<file path="src/rtl/uart_sender_arbiter.sv">
// uart_sender_arbiter: shares one UART number sender between several print engines.
// Sessions are granted round-robin and held until the owner drops its request.
// The owner's start/data/flags are forwarded to the sender, and sender_done is
// returned only to the owner. A watchdog forces completion of a stuck transfer.
//
// Ports:
//   clk, rst_n             clock, asynchronous active-low reset
//   req_i                  per-requester session request (level)
//   req_start_i            per-requester one-cycle element start
//   req_data_i             packed elements, slot k = [k*DATA_W +: DATA_W]
//   req_last_col_i         per-requester "newline after element" flag
//   req_newline_only_i     per-requester "newline only" flag
//   gnt_o                  one-hot (or zero) ownership grant
//   req_done_o             one-cycle completion pulse to the owner
//   sender_data_o          element to the sender (held between starts)
//   sender_start_o         one-cycle start to the sender
//   sender_is_last_col_o   flag, valid only with sender_start_o
//   sender_newline_only_o  flag, valid only with sender_start_o
//   sender_done_i          sender completion pulse
//   busy_o                 high while a grant is held
//   timeout_o              one-cycle pulse when the watchdog fires
module uart_sender_arbiter #(
    parameter int unsigned NUM_REQ = 3,
    parameter int unsigned DATA_W  = 8,
    parameter int unsigned TIMEOUT = 1_000_000
) (
    input  logic                        clk,
    input  logic                        rst_n,
    input  logic [NUM_REQ-1:0]          req_i,
    input  logic [NUM_REQ-1:0]          req_start_i,
    input  logic [NUM_REQ*DATA_W-1:0]   req_data_i,
    input  logic [NUM_REQ-1:0]          req_last_col_i,
    input  logic [NUM_REQ-1:0]          req_newline_only_i,
    output logic [NUM_REQ-1:0]          gnt_o,
    output logic [NUM_REQ-1:0]          req_done_o,
    output logic [DATA_W-1:0]           sender_data_o,
    output logic                        sender_start_o,
    output logic                        sender_is_last_col_o,
    output logic                        sender_newline_only_o,
    input  logic                        sender_done_i,
    output logic                        busy_o,
    output logic                        timeout_o
);

    localparam int unsigned IDX_W = (NUM_REQ > 2) ? $clog2(NUM_REQ) : 1;
    localparam int unsigned WD_W  = (TIMEOUT > 2) ? $clog2(TIMEOUT) : 1;

    typedef enum logic [1:0] {
        IDLE,
        OWNED,
        SENDING
    } state_t;

    state_t             state;
    logic [IDX_W-1:0]   g;
    logic [IDX_W-1:0]   last;
    logic [WD_W-1:0]    wd;

    logic               pick_valid;
    logic [IDX_W-1:0]   pick_idx;
    logic [IDX_W-1:0]   cand;
    logic [DATA_W-1:0]  sel_data;

    // Round-robin pick: first requesting index after last, with wrap-around.
    // Scanning from the far end lets the nearest candidate overwrite the rest.
    always_comb begin
        pick_valid = 1'b0;
        pick_idx   = '0;
        cand       = '0;
        for (int i = int'(NUM_REQ); i >= 1; i--) begin
            cand = IDX_W'((int'(last) + i) % int'(NUM_REQ));
            if (req_i[cand]) begin
                pick_valid = 1'b1;
                pick_idx   = cand;
            end
        end
    end

    // Owner's element slot.
    always_comb begin
        sel_data = '0;
        for (int k = 0; k < int'(NUM_REQ); k++) begin
            if (IDX_W'(k) == g) begin
                sel_data = req_data_i[k*DATA_W +: DATA_W];
            end
        end
    end

    // Session FSM with registered outputs.
    always_ff @(posedge clk or negedge rst_n) begin
        if (!rst_n) begin
            state                 <= IDLE;
            g                     <= '0;
            last                  <= IDX_W'(NUM_REQ - 1);
            wd                    <= '0;
            gnt_o                 <= '0;
            req_done_o            <= '0;
            sender_data_o         <= '0;
            sender_start_o        <= 1'b0;
            sender_is_last_col_o  <= 1'b0;
            sender_newline_only_o <= 1'b0;
            busy_o                <= 1'b0;
            timeout_o             <= 1'b0;
        end else begin
            sender_start_o        <= 1'b0;
            sender_is_last_col_o  <= 1'b0;
            sender_newline_only_o <= 1'b0;
            req_done_o            <= '0;
            timeout_o             <= 1'b0;
            case (state)
                IDLE: begin
                    if (pick_valid) begin
                        g      <= pick_idx;
                        gnt_o  <= {{(NUM_REQ-1){1'b0}}, 1'b1} << pick_idx;
                        busy_o <= 1'b1;
                        state  <= OWNED;
                    end
                end
                OWNED: begin
                    // Release wins over a same-cycle start.
                    if (!req_i[g]) begin
                        gnt_o  <= '0;
                        busy_o <= 1'b0;
                        last   <= g;
                        state  <= IDLE;
                    end else if (req_start_i[g]) begin
                        sender_data_o         <= sel_data;
                        sender_is_last_col_o  <= req_last_col_i[g];
                        sender_newline_only_o <= req_newline_only_i[g];
                        sender_start_o        <= 1'b1;
                        wd                    <= '0;
                        state                 <= SENDING;
                    end
                end
                SENDING: begin
                    if (sender_done_i) begin
                        req_done_o <= gnt_o;
                        state      <= OWNED;
                    end else if (wd == WD_W'(TIMEOUT - 1)) begin
                        timeout_o  <= 1'b1;
                        req_done_o <= gnt_o;
                        state      <= OWNED;
                    end else begin
                        wd <= wd + WD_W'(1);
                    end
                end
                default: state <= IDLE;
            endcase
        end
    end

endmodule

</file>
<file path="config.mk">
export PLATFORM = ihp-sg13g2
export DESIGN_NAME = uart_sender_arbiter
export DESIGN_NICKNAME = d
export VERILOG_FILES = /design/src/rtl/uart_sender_arbiter.sv
export SDC_FILE = /design/constraint.sdc
export NUM_CORES = 1
export LEC_CHECK = 0
export BUFFER_PORTS_ARGS = -buffer_cell sg13g2_buf_2
export CELL_PAD_IN_SITES_DETAIL_PLACEMENT = 0
export CELL_PAD_IN_SITES_GLOBAL_PLACEMENT = 1
export CORE_ASPECT_RATIO = 0.9
export CORE_MARGIN = 20
export CORE_UTILIZATION = 39
export CTS_CLUSTER_SIZE = 7
export DETAILED_ROUTE_END_ITERATION = 10
export PLACE_DENSITY = 0.8
export SYNTH_ARGS = -nofsm -noshare
export SYNTH_HDL_FRONTEND = slang
export SYNTH_SLANG_ARGS = --single-unit
</file>
<file path="constraint.sdc">
create_clock -name clk -period 1.4 [get_ports clk]
set_clock_uncertainty 0.2 [all_clocks]
set_input_delay 0.28 -clock clk [delete_from_list [all_inputs] [get_ports clk]]
set_output_delay 0.28 -clock clk [all_outputs]
set_load 0.03 [all_outputs]
</file>
==> out/summary.md, run 1 <==
The flow ran to the end, but the final reports show violations. The final reports fail on negative setup slack. TritonCTS built the clock tree.

Clock-pin slew was measured on the worst setup and hold paths at 0.04 ns. The filler cell count in the final layout is 578, and the number of clock sinks seen by CTS is 45. The main combinational cell family by area after synthesis is simple AND/OR/NAND/NOR gates. The basic-gate share of the synthesized area counting and, or, nand and nor cells works out to 0.2402. In this run the cell area of the synthesized design comes to 4351 um^2. The total number of yosys warnings was 1. The floorplan has 25 rows.

The tool flagged a number of max-cap violations equal to 0. The count of final max-slew check failures was 0. The path with the worst hold slack has its endpoint at sender_is_last_col_o.

For the top achievable clock speed, the log shows 708.1 MHz. After detailed routing, the total wire length is 8908 um. Summed over all nets, the half-perimeter wirelength after detailed placement is 7021 um. Entering global routing, the biggest net connects 9 pins. For the worst slew margin relative to its limit, the log shows 0.9113. In this run the standard cell core region covers 10,480 um^2. The run gives 0 as the remaining antenna violation count after routing. Global routing finished with a remaining overflow of 0. The transition time of the tightest slew-check pin is 0.2225 ns, and the number of nets in the synthesized netlist is 296. STA puts the critical path data arrival time at 1.33 ns. Mux share of post-synthesis cell area: 0.1001.

The cell accounting for the most synthesized area is sg13g2_dfrbpq_1. The die covers 21,220 um^2. Sequential fraction of the synthesis area: 0.5067. The ratio of cells with drive above 1 in the final layout is 0.2772. The worst register-to-register path ends at wd[1]. Setup repair after global routing could not meet its margin everywhere. The initial standard-cell utilization of the core is 0.4152. In this run the worst hold path is classified as input pin to flop.

The die extent in x came out at 151.3 um. For this run, the detailed router's first-pass iteration total came to 4. The via count of the first global-routing pass is 2,329. In this run the most critical hold path is launched from req_last_col_i[2]. The tools report the initial antenna violation count as 0. From synthesis to final layout, the design area changed by 30.57%.

The final clock period utilization by the worst path is 1.009, and the number of buffers between clock root and the deepest sink is 2. The vertical die dimension was 140.2 um; the leakage power total was 332.6 nW. Across the whole layout, storage elements account for 2208 um^2. For this run, the number of standard cells in the final layout without fillers is 386.

The first global-routing pass estimated 14,000 um of wire. Dividing the detail-routed via count by the number of cells gives 5.679. Power spread over the standard cell area amounts to 790.6 nW/um^2. In the final layout, the multi-input gates occupy 2034 um^2.

The data required time of the worst path came out at 1.31 ns. In the post-synthesis netlist, the cell with the most instances is sg13g2_dfrbpq_1. The logs give 9 for the number of buffers inserted during clock tree synthesis and 0.5893 for the final RePlAce weighted congestion. After detailed routing, the number of remaining DRC violations is 0.

DRC marker count from the first detailed-route iteration: 67. The max-fanout violation count came out at 0. The tools report the kind of launch point of the worst setup path as a flop. In the post-synthesis netlist, the biggest area contributors are sg13g2_dfrbpq_1 51%, sg13g2_mux2_1 10%, sg13g2_nor2_1 5.2%. After synthesis the netlist holds a flip-flop and latch count of 45.

The complex-gate fraction of the synthesized area was 0.09289; the tap cell count was 0. The via total after detailed routing was 2,192; the average cell area after synthesis was 16.93 um^2. The H-tree was split into 3 levels. The logs give 5681 um^2 for the total non-filler cell area in the finished layout and 4.492 mW for the sum of internal, switching and leakage power. For the number of diodes added for antenna fixing, the log shows 0.

STA classifies the critical path endpoint as a flop. Clock latency on the worst-skew pair, taken at its later pin, is 0.23 ns. The slack of the worst reg-to-reg path was -0.01 ns. The worst supply voltage drop on vdd was 0.009348 V; the share of the synthesized area in the top cell type was 0.5067. Synthesized-area fraction occupied by xor and xnor cells: 0.01001. The critical path is of the flop to flop type. The hold path depth was 3; the number of distinct library cells after synthesis was 31. In this run the tool buffered the top-level ports with 57 buffer cells. For the total instance count after detailed placement, the log shows 368.

In the synthesized netlist the dominant register cell turns out to be sg13g2_dfrbpq_1. The shortest clock period the worst path allows after layout is 1.412 ns, and the maximum fanout along the worst path is 6. The logs give 0.05877 for the aggregate global-route resource usage and 5333 um^2 for the instance area after placement. The run gives 0 as the final hold violation count.

The number of nets in the final layout is 424, and the average routed wire per standard cell is 23.08 um. The startpoint identified for the worst register-to-register timing path is wd[2]. The count of endpoints failing setup in the final report is 3, and the final setup slack of the worst path is -0.01228 ns. By count the netlist is led by 45 x sg13g2_dfrbpq_1, 31 x sg13g2_nor2_1, 24 x sg13g2_mux2_1. The run gives 0 as the number of buffers inserted by hold repair at cts. The cell chosen for the clock root was sg13g2_buf_4. After technology mapping, the gate count stands at 257. The number of top-level pins is 58. The number of cells on the worst reg-to-reg path is 9.
per-stage QoR:
step	worst slack (ns)	hold WS (ns)	TNS [ns]	util
after floorplan	0.06299	0.06252	0	-
after global placement	-0.02578	0.07638	-0.06622	0.5089
after detailed placement	-0.02652	0.07906	-0.1605	0.5089
after CTS	-0.02432	0.03257	-0.02432	0.5250
after global routing	-0.1036	0.01676	-1.328	0.5422
final	-0.01228	0.04745	-0.01654	0.5422
timing repair:
item,CTS,global route
setup buffers,0,7
pin swaps,0,13
resized for setup,4,18
setup endpoints to repair,8,30
cell usage in the layout (no fill, tap or decap), types with 3 or more instances in the layout:
cell type | netlist | final
sg13g2_nor4_1 | 8 | 4
sg13g2_nor4_2 | 1 | 5
sg13g2_nand3_1 | 14 | 14
sg13g2_and2_1 | 5 | 5
sg13g2_buf_2 | 5 | 67
sg13g2_mux2_1 | 24 | 24
sg13g2_inv_1 | 18 | 21
sg13g2_a21oi_1 | 13 | 13
sg13g2_o21ai_1 | 7 | 7
sg13g2_nor2_1 | 31 | 31
sg13g2_nand2b_1 | 5 | 5
sg13g2_nor3_1 | 11 | 4
sg13g2_nor3_2 | 1 | 8
sg13g2_xnor2_1 | 3 | 3
sg13g2_a21o_1 | 3 | 3
sg13g2_a22oi_1 | 13 | 13
sg13g2_buf_1 | 5 | 52
sg13g2_buf_8 | 1 | 7
sg13g2_nand2_1 | 15 | 14
sg13g2_dfrbpq_1 | 45 | 43
sg13g2_nand4_1 | 7 | 7
sg13g2_buf_4 | 1 | 12
sg13g2_nor2b_1 | 9 | 8
metal layers:
| layer | wire length [um] | vias to the layer above | GRT usage |
|---|---|---|---|
| Metal1 | - | 1203 | - |
| Metal2 | 4166 | 962 | 0.1229 |
| Metal3 | 4616 | 27 | 0.1127 |
| Metal4 | 125 | 0 | 0 |
| Metal5 | 0 | - | 0 |
registers in the layout, indices dropped and copies added (netlist names):
signal                 count
req_done_o                 3
state                      2
timeout_o                  1
sender_data_o              8
gnt_o                      3
sender_start_o             1
sender_newline_only_o      1
sender_is_last_col_o       1
wd                        20
last                       2
busy_o                     1
g                          2
where the power goes:
part / switching, mW / internal, mW / total (mW)
Combinational: 0.849 / 0.679 / 1.53
Clock: 0.280 / 0.243 / 0.523
Sequential: 0.150 / 2.29 / 2.44
Total: 1.28 / 3.21 / 4.49
cell type report:
class / instances / area share
clock buffer: 9 / 0.02300
clock inverter: 3 / 0.002874
sequential: 45 / 0.3887
inverter: 18 / 0.01725
timing repair buffer: 129 / 0.2102
multi-input combinational: 182 / 0.3580
logic make-up (layout without fill, tap and decap cells):
group | count (synthesis) | in the layout
and+or+nand+nor | 116 | 116
xor gates and xnor gates | 3 | 3
buffers and inverters | 30 | 159
AOI/OAI and AO/OA | 39 | 39
muxes | 24 | 24
DFF | 45 | 45
worst max-delay path by stage:
stage,cells after the start,to,startpoint
2_1_floorplan,5,wd[13],wd[7]
3_3_place_gp,8,wd[0],req_start_i[0]
3_5_place_dp,9,sender_data_o[1],req_start_i[0]
4_1_cts,5,wd[10],wd[0]
5_1_grt,8,state[0],wd[2]
6_report,9,wd[1],wd[2]
worst max-delay path, cell delays in order (launching register included):
cell and delay, ns:
sg13g2_dfrbpq_1 0.19, sg13g2_nand4_1 0.12, sg13g2_buf_2 0.11, sg13g2_nor3_2 0.09, sg13g2_nand4_1 0.12, sg13g2_buf_2 0.12, sg13g2_buf_8 0.09, sg13g2_buf_1 0.06
sg13g2_nand3_1 0.04, sg13g2_mux2_1 0.16
No activity file was read; power rests on OpenSTA's default activity.
==> inputs of run 2 (changes only) <==
--- a/config.mk
+++ b/config.mk
@@ -9,7 +9,6 @@
 export CELL_PAD_IN_SITES_DETAIL_PLACEMENT = 0
 export CELL_PAD_IN_SITES_GLOBAL_PLACEMENT = 1
 export CORE_ASPECT_RATIO = 0.9
-export CORE_MARGIN = 20
 export CORE_UTILIZATION = 39
 export CTS_CLUSTER_SIZE = 7
 export DETAILED_ROUTE_END_ITERATION = 10
==> run 2 against run 1 <==
The run still ends with negative setup slack unresolved. Critical path depth fell by 2. Clock power rose by 1%. Sequential share of layout area rose by 0.15 points. Largest power group unchanged. Highest routed layer is now Metal5.
==> out/summary.md, run 2 (same netlist as run 1, synthesis figures left out) <==
The shortest clock period the worst path allows after layout was 1.417 ns (+0.004942 ns); the sum of internal, switching and leakage power was 4.474 mW (-0.38%). The row count was 26 (+4.0%); the maximum level of the CTS H-tree was 3 (unchanged). The count of endpoints failing setup in the final report is 3 (unchanged), and the top achievable clock speed is 705.6 MHz (-0.35%). In the final layout, the registers with the most flip-flops are wd (20), sender_data_o (8). From synthesis to final layout, the design area changed by 30.28%. The number of remaining DRC errors was 0 (unchanged). The initial standard-cell utilization of the core was 0.3993 (-0.01597). The final clock period utilization by the worst path works out to 1.012 (+0.003530).

The global route total overflow came out at 0 (unchanged). The tools report the kind of launch point of the worst setup path as a flop. The clock slew seen by the registers of the worst setup and hold paths came out at 0.05 ns (about the same).

The detailed placer's ending HPWL is 6852 um (-2.4%). The number of buffers inserted during clock tree synthesis is 9 (unchanged), and the die extent in x is 146.3 um (-3.3%). The number of detailed-routing iterations run before antenna repair was 4 (unchanged); the transition time of the tightest slew-check pin was 0.2194 ns (-0.003098 ns). The number of buffers inserted by hold repair at cts came out at 0 (unchanged). The checks that failed: negative setup slack. The worst setup path is of the flop to flop kind.

Setup repair after global routing could not meet its margin everywhere. The cell chosen for the clock root is sg13g2_buf_4. The tools report the kind of end point of the critical path as a flop. Worst slew margin relative to its limit: 0.9125 (+0.001235).

The total wire length is 8705 um (-2.3%), and the ratio of cells with drive above 1 in the final layout is 0.2692 (-0.007971). The logs give 0 (unchanged) for the count of final max-slew check failures and 619 (+7.1%) for the filler cell count in the final layout. The logs give 58 (unchanged) for the number of top-level pins and 0.009302 V (-0.49%) for the worst supply voltage drop on vdd.

The maximum fanout along the worst path is 6 (unchanged), and the number of diodes added for antenna fixing is 0 (unchanged). For the sum of negative setup slack, the log shows -0.02892 ns (-0.01238 ns). Die area: 19,780 um^2 (-6.8%).

In the layout the commonest cells are 70 x sg13g2_buf_2, 55 x sg13g2_buf_1, 41 x sg13g2_dfrbpq_1, 31 x sg13g2_nor2_1, 24 x sg13g2_mux2_1. The initial antenna violation count was 0 (unchanged). The run gives 0.06247 (+0.003699) as the aggregate global-route resource usage. The tools report the worst-skew pair later-pin latency as 0.24 ns (about the same).

TritonCTS built the clock tree. The number of buffers between clock root and the deepest sink came out at 2 (unchanged). The run gives 2,186 (-0.27%) as the via total after detailed routing.

The register ranked first by flip-flop count was wd. The run gives 0 (unchanged) as the max-fanout violation count. The logs give 0.04997 ns (+0.002518 ns) for the worst hold margin and 357.1 nW (+7.4%) for the leakage power total.

The pin count of the biggest net entering global routing is 9 (unchanged), and the instance area after placement is 5309 um^2 (-0.44%). The number of clock sinks seen by CTS is 45 (unchanged). The run finished, with violations left.

The run gives 2,365 (+1.5%) as the via count of the first global-routing pass. The number of flip-flops under the largest register name was 20 (unchanged). The logs give 428 (+0.94%) for the number of nets in the final layout and 1.33 ns (about the same) for the arrival time of the worst setup path. The data required time of the worst path is 1.32 ns (about the same). The total non-filler cell area in the finished layout is 5668 um^2 (-0.22%), and the final setup slack of the worst path is -0.01722 ns (-0.004942 ns).

The vertical die dimension is 135.2 um (-3.6%). The tools report the DRC marker count from the first detailed-route iteration as 79 (+18%). The number of max-capacitance violations reported was 0 (unchanged).

The final RePlAce weighted congestion is 0.6010 (+2.0%). The run gives -0.07807 ns (-0.05156 ns) as the setup slack at placement. The tap cell count was 0 (unchanged).

Leaving out fill and tap cells, the most frequent cell in the layout is sg13g2_buf_2. Class of the most critical hold timing path: input pin to flop. The count of port buffers added during placement is 57 (unchanged). The average via count per standard cell works out to 5.605 (-1.3%). The remaining antenna violation count after routing came out at 0 (unchanged). The final hold violation count was 0 (unchanged); the average routed wire per standard cell was 22.32 um (-3.3%).

The tools report the core outline area as 10,900 um^2 (+4.0%). The run gives 13,790 um (-1.5%) as the wire length of the first global-routing pass. The total power per unit cell area is 789.4 nW/um^2 (-0.16%).
[run 2: changes by cell type in the layout (fill, tap and decap cells not counted), sizes merged]
cell  previous run  this run
buf            138       142
[run 2: power by group]
part | internal, mW | total, mW | switching (mW)
registers | 2.29 | 2.43 | 0.143
logic | 0.694 | 1.51 | 0.818
clock network | 0.243 | 0.528 | 0.285
[run 2: cell type report]
type	instances	area, um^2	share of cell area
inverters	18	97.98	0.01729
clock inverters	3	16.33	0.002881
multi-input cells	182	2016	0.3556
repair buffers	133	1196	0.2109
flip-flops and latches	45	2212	0.3902
clock buffers	9	130.6	0.02305
[run 2: path summary, 6_finish.rpt]
check | from | to | slack (ns) | cells past startpoint
max | wd[2] | wd[13] | -0.02 | 7
min | req_last_col_i[2] | sender_is_last_col_o | 0.05 | 3
min in group asynchronous | rst_n | sender_data_o[2] | 0.08 | 1
min reg2reg | busy_o | busy_o | 0.09 | 2
max in group asynchronous | rst_n | wd[17] | 0.56 | 3
max reg2reg | wd[2] | wd[13] | -0.02 | 7
[run 2: worst max-delay path, cell delays in order (launching register included)]
cell             delay, ns
sg13g2_dfrbpq_1       0.19
sg13g2_nand4_1        0.11
sg13g2_buf_2          0.11
sg13g2_nor3_2         0.08
sg13g2_buf_1          0.09
sg13g2_and4_1         0.28
sg13g2_nor3_1         0.10
sg13g2_mux2_1         0.15
[run 2: metrics by stage]
| stage | util | cells |
|---|---|---|
| CTS | 0.5058 | 382 |
| finish | 0.5201 | 390 |
| global route | 0.5201 | 390 |
| floorplan | - | 257 |
| global placement | 0.4872 | 368 |
| detailed placement | 0.4872 | 368 |
[run 2: timing repair]
item	CTS	global route
resized for setup	4	17
setup buffers	2	8
endpoints found under the setup margin	22	37
pin swaps	4	6
[run 2: routing by layer]
metal / vias to the layer above / global-route usage / routed length (um)
Metal1: 1205 / - / -
Metal2: 935 / 0.1465 / 4341
Metal3: 42 / 0.1082 / 4147
Metal4: 4 / 0 / 180
Metal5: - / 0 / 36
==> inputs of run 3 (changes only) <==
--- a/config.mk
+++ b/config.mk
@@ -13,6 +13,7 @@
 export CTS_CLUSTER_SIZE = 7
 export DETAILED_ROUTE_END_ITERATION = 10
 export PLACE_DENSITY = 0.8
+export SKIP_LAST_GASP = 1
 export SYNTH_ARGS = -nofsm -noshare
 export SYNTH_HDL_FRONTEND = slang
 export SYNTH_SLANG_ARGS = --single-unit
==> run 3 against run 2 <==
Clock power is essentially flat. Power is the same. Maximum frequency is the same. The run still ends with negative setup slack unresolved. Global-route usage is the same. Sequential power is essentially flat. Register-to-register slack is essentially flat. Utilization is the same. Critical endpoint unchanged. Combinational power is essentially flat. Setup slack is the same.
==> out/summary.md, run 3 (same netlist as run 1, synthesis figures left out) <==
The Metal2 track demand over resource in global routing is 0.1465 (unchanged), and the total non-filler cell area in the finished layout is 5668 um^2 (unchanged). Type of the worst setup path: flop to flop. The number of diodes added for antenna fixing is 0 (unchanged), and the remaining antenna violation count after routing is 0 (unchanged). The critical path goes through nand4_1, buf_2, nor3_2, buf_1, and4_1, nor3_1, mux2_1. The run gives 1.33 ns (about the same) as the arrival time of the worst setup path. The worst setup path is launched from a flop. The pin count of the biggest net entering global routing was 9 (unchanged); the Metal3 capacity usage during global routing was 0.1082 (unchanged). The total wire length is 8705 um (unchanged), and the final setup slack of the worst path is -0.01722 ns (unchanged).

The number of detailed-routing iterations run before antenna repair is 4 (unchanged). The number of flip-flops under the largest register name is 20 (unchanged), and the maximum level of the CTS H-tree is 3 (unchanged). Ranked by flip-flop count, first place goes to wd.

Number of remaining DRC errors: 0 (unchanged). The average routed wire per standard cell is 22.32 um (unchanged), and the DRC marker count from the first detailed-route iteration is 79 (unchanged). The average via count per standard cell was 5.605 (unchanged).

The row count was 26 (unchanged). The tools report the top achievable clock speed as 705.6 MHz (unchanged). The logs give 0.3993 (unchanged) for the initial standard-cell utilization of the core and 0 (unchanged) for the final hold violation count.

The transition time of the tightest slew-check pin was 0.2194 ns (unchanged); the data required time of the worst path was 1.32 ns (about the same). Leaving out fill and tap cells, the most frequent cell in the layout is sg13g2_buf_2. Total power per unit cell area: 789.4 nW/um^2 (unchanged). The total instance count after detailed placement is 368 (unchanged), and the final clock period utilization by the worst path is 1.012 (unchanged). Cell with the biggest individual delay on the critical path: sg13g2_and4_1. The run gives 45 (unchanged) as the number of clock sinks seen by CTS. TritonCTS built the clock tree. The number of buffers inserted by hold repair at cts is 0 (unchanged). The run gives 0 (unchanged) as the count of final max-slew check failures. The largest registers in the layout are wd (20), sender_data_o (8). The number of nets in the final layout was 428 (unchanged); the aggregate global-route resource usage was 0.06247 (unchanged).

The number of cells in the finished layout apart from fillers is 390 (unchanged), and the count of port buffers added during placement is 57 (unchanged). The via total after detailed routing was 2,186 (unchanged); the slack of the worst reg-to-reg path was -0.02 ns (about the same). The run gives 0.009302 V (unchanged) as the worst supply voltage drop on vdd. The setup slack at placement is -0.07807 ns (unchanged), and the max-fanout violation count is 0 (unchanged). The tools report the number of top-level pins as 58 (unchanged). Leaving out fill and tap cells, the most frequent cells in the layout are 70 x sg13g2_buf_2, 55 x sg13g2_buf_1, 41 x sg13g2_dfrbpq_1, 31 x sg13g2_nor2_1, 24 x sg13g2_mux2_1. The longest individual stage delay on the worst path is 0.28 ns (about the same), and the worst hold margin is 0.04997 ns (unchanged).

The worst slew margin relative to its limit is 0.9125 (unchanged), and the via count of the first global-routing pass is 2,365 (unchanged). The global route total overflow is 0 (unchanged). The run gives 5309 um^2 (unchanged) as the instance area after placement. The tree is rooted in a sg13g2_buf_4. For the final RePlAce weighted congestion, the log shows 0.6010 (unchanged). The shortest clock period the worst path allows after layout was 1.417 ns (unchanged).

The clock slew seen by the registers of the worst setup and hold paths is 0.05 ns (about the same). Worst-skew pair later-pin latency: 0.24 ns (about the same). The flow ran to the end, but the final reports show violations. The tightest min-delay check is of the input pin to flop type. The maximum fanout along the worst path is 6 (unchanged). The area added between synthesis and finish works out to 30.28% (unchanged). The final reports fail on negative setup slack. Ratio of cells with drive above 1 in the final layout: 0.2692 (unchanged). The leakage power total is 357.1 nW (unchanged), and the number of max-capacitance violations reported is 0 (unchanged).

The run gives 13,790 um (unchanged) as the wire length of the first global-routing pass. The number of buffers between clock root and the deepest sink is 2 (unchanged). The number of buffers inserted during clock tree synthesis is 9 (unchanged).

Setup repair after global routing could not meet its margin everywhere. The vertical die dimension came out at 135.2 um (unchanged). The tap cell count was 0 (unchanged); the Metal4 global-route usage was 0 (unchanged). The core outline area was 10,900 um^2 (unchanged); the count of endpoints failing setup in the final report was 3 (unchanged).

Kind of end point of the critical path: a flop. The die area is 19,780 um^2 (unchanged), and the die extent in x is 146.3 um (unchanged). The layer flagged by global routing as most heavily used is Metal2. The detailed placer's ending HPWL was 6852 um (unchanged); the initial antenna violation count was 0 (unchanged).
-- run 3: through the flow --
stage               total power, mW  setup TNS [ns]  utilization
floorplan                     3.376               0            -
detailed placement            3.898          -1.194       0.4872
CTS                           4.438       -0.002938       0.5058
global route                  4.755         -0.9885       0.5201
global placement              3.871          -1.120       0.4872
finish                        4.474        -0.02892       0.5201
-- run 3: metal layers --
| metal | routed length [um] | up-vias |
|---|---|---|
| Metal3 | 4147 | 42 |
| Metal4 | 180 | 4 |
| Metal2 | 4341 | 935 |
| Metal5 | 36 | - |
| Metal1 | - | 1205 |
-- run 3: worst paths after layout --
kind | startpoint | end | depth (start not counted)
hold reg to reg | busy_o | busy_o | 2
min in group asynchronous | rst_n | sender_data_o[2] | 1
setup reg to reg | wd[2] | wd[13] | 7
max in group asynchronous | rst_n | wd[17] | 3
hold / removal | req_last_col_i[2] | sender_is_last_col_o | 3
setup / recovery | wd[2] | wd[13] | 7
-- run 3: final cells by class --
class | count | area, um^2
flip-flops and latches | 45 | 2212
fillers | 619 | 5229
multi-input cells | 182 | 2016
repair buffers | 133 | 1196
inverters | 18 | 97.98
clock buffers | 9 | 130.6
clock inverters | 3 | 16.33
-- run 3: power breakdown --
| group | switching [mW] | internal [mW] | total (mW) |
|---|---|---|---|
| logic | 0.818 | 0.694 | 1.51 |
| registers | 0.143 | 2.29 | 2.43 |
| clock network | 0.285 | 0.243 | 0.528 |
-- run 3: critical path, delay by kind of cell, from the launching register on --
| kind | cells | cell delay [ns] |
|---|---|---|
| DFF | 1 | 0.19 |
| muxes | 1 | 0.15 |
| and+or+nand+nor | 4 | 0.57 |
| buffers and inverters | 2 | 0.20 |
-- run 3: timing repair --
item                       in CTS  in global routing
gates resized for setup         4                 17
setup endpoints to repair      22                 37
setup buffers                   2                  8
pin swaps                       4                  6
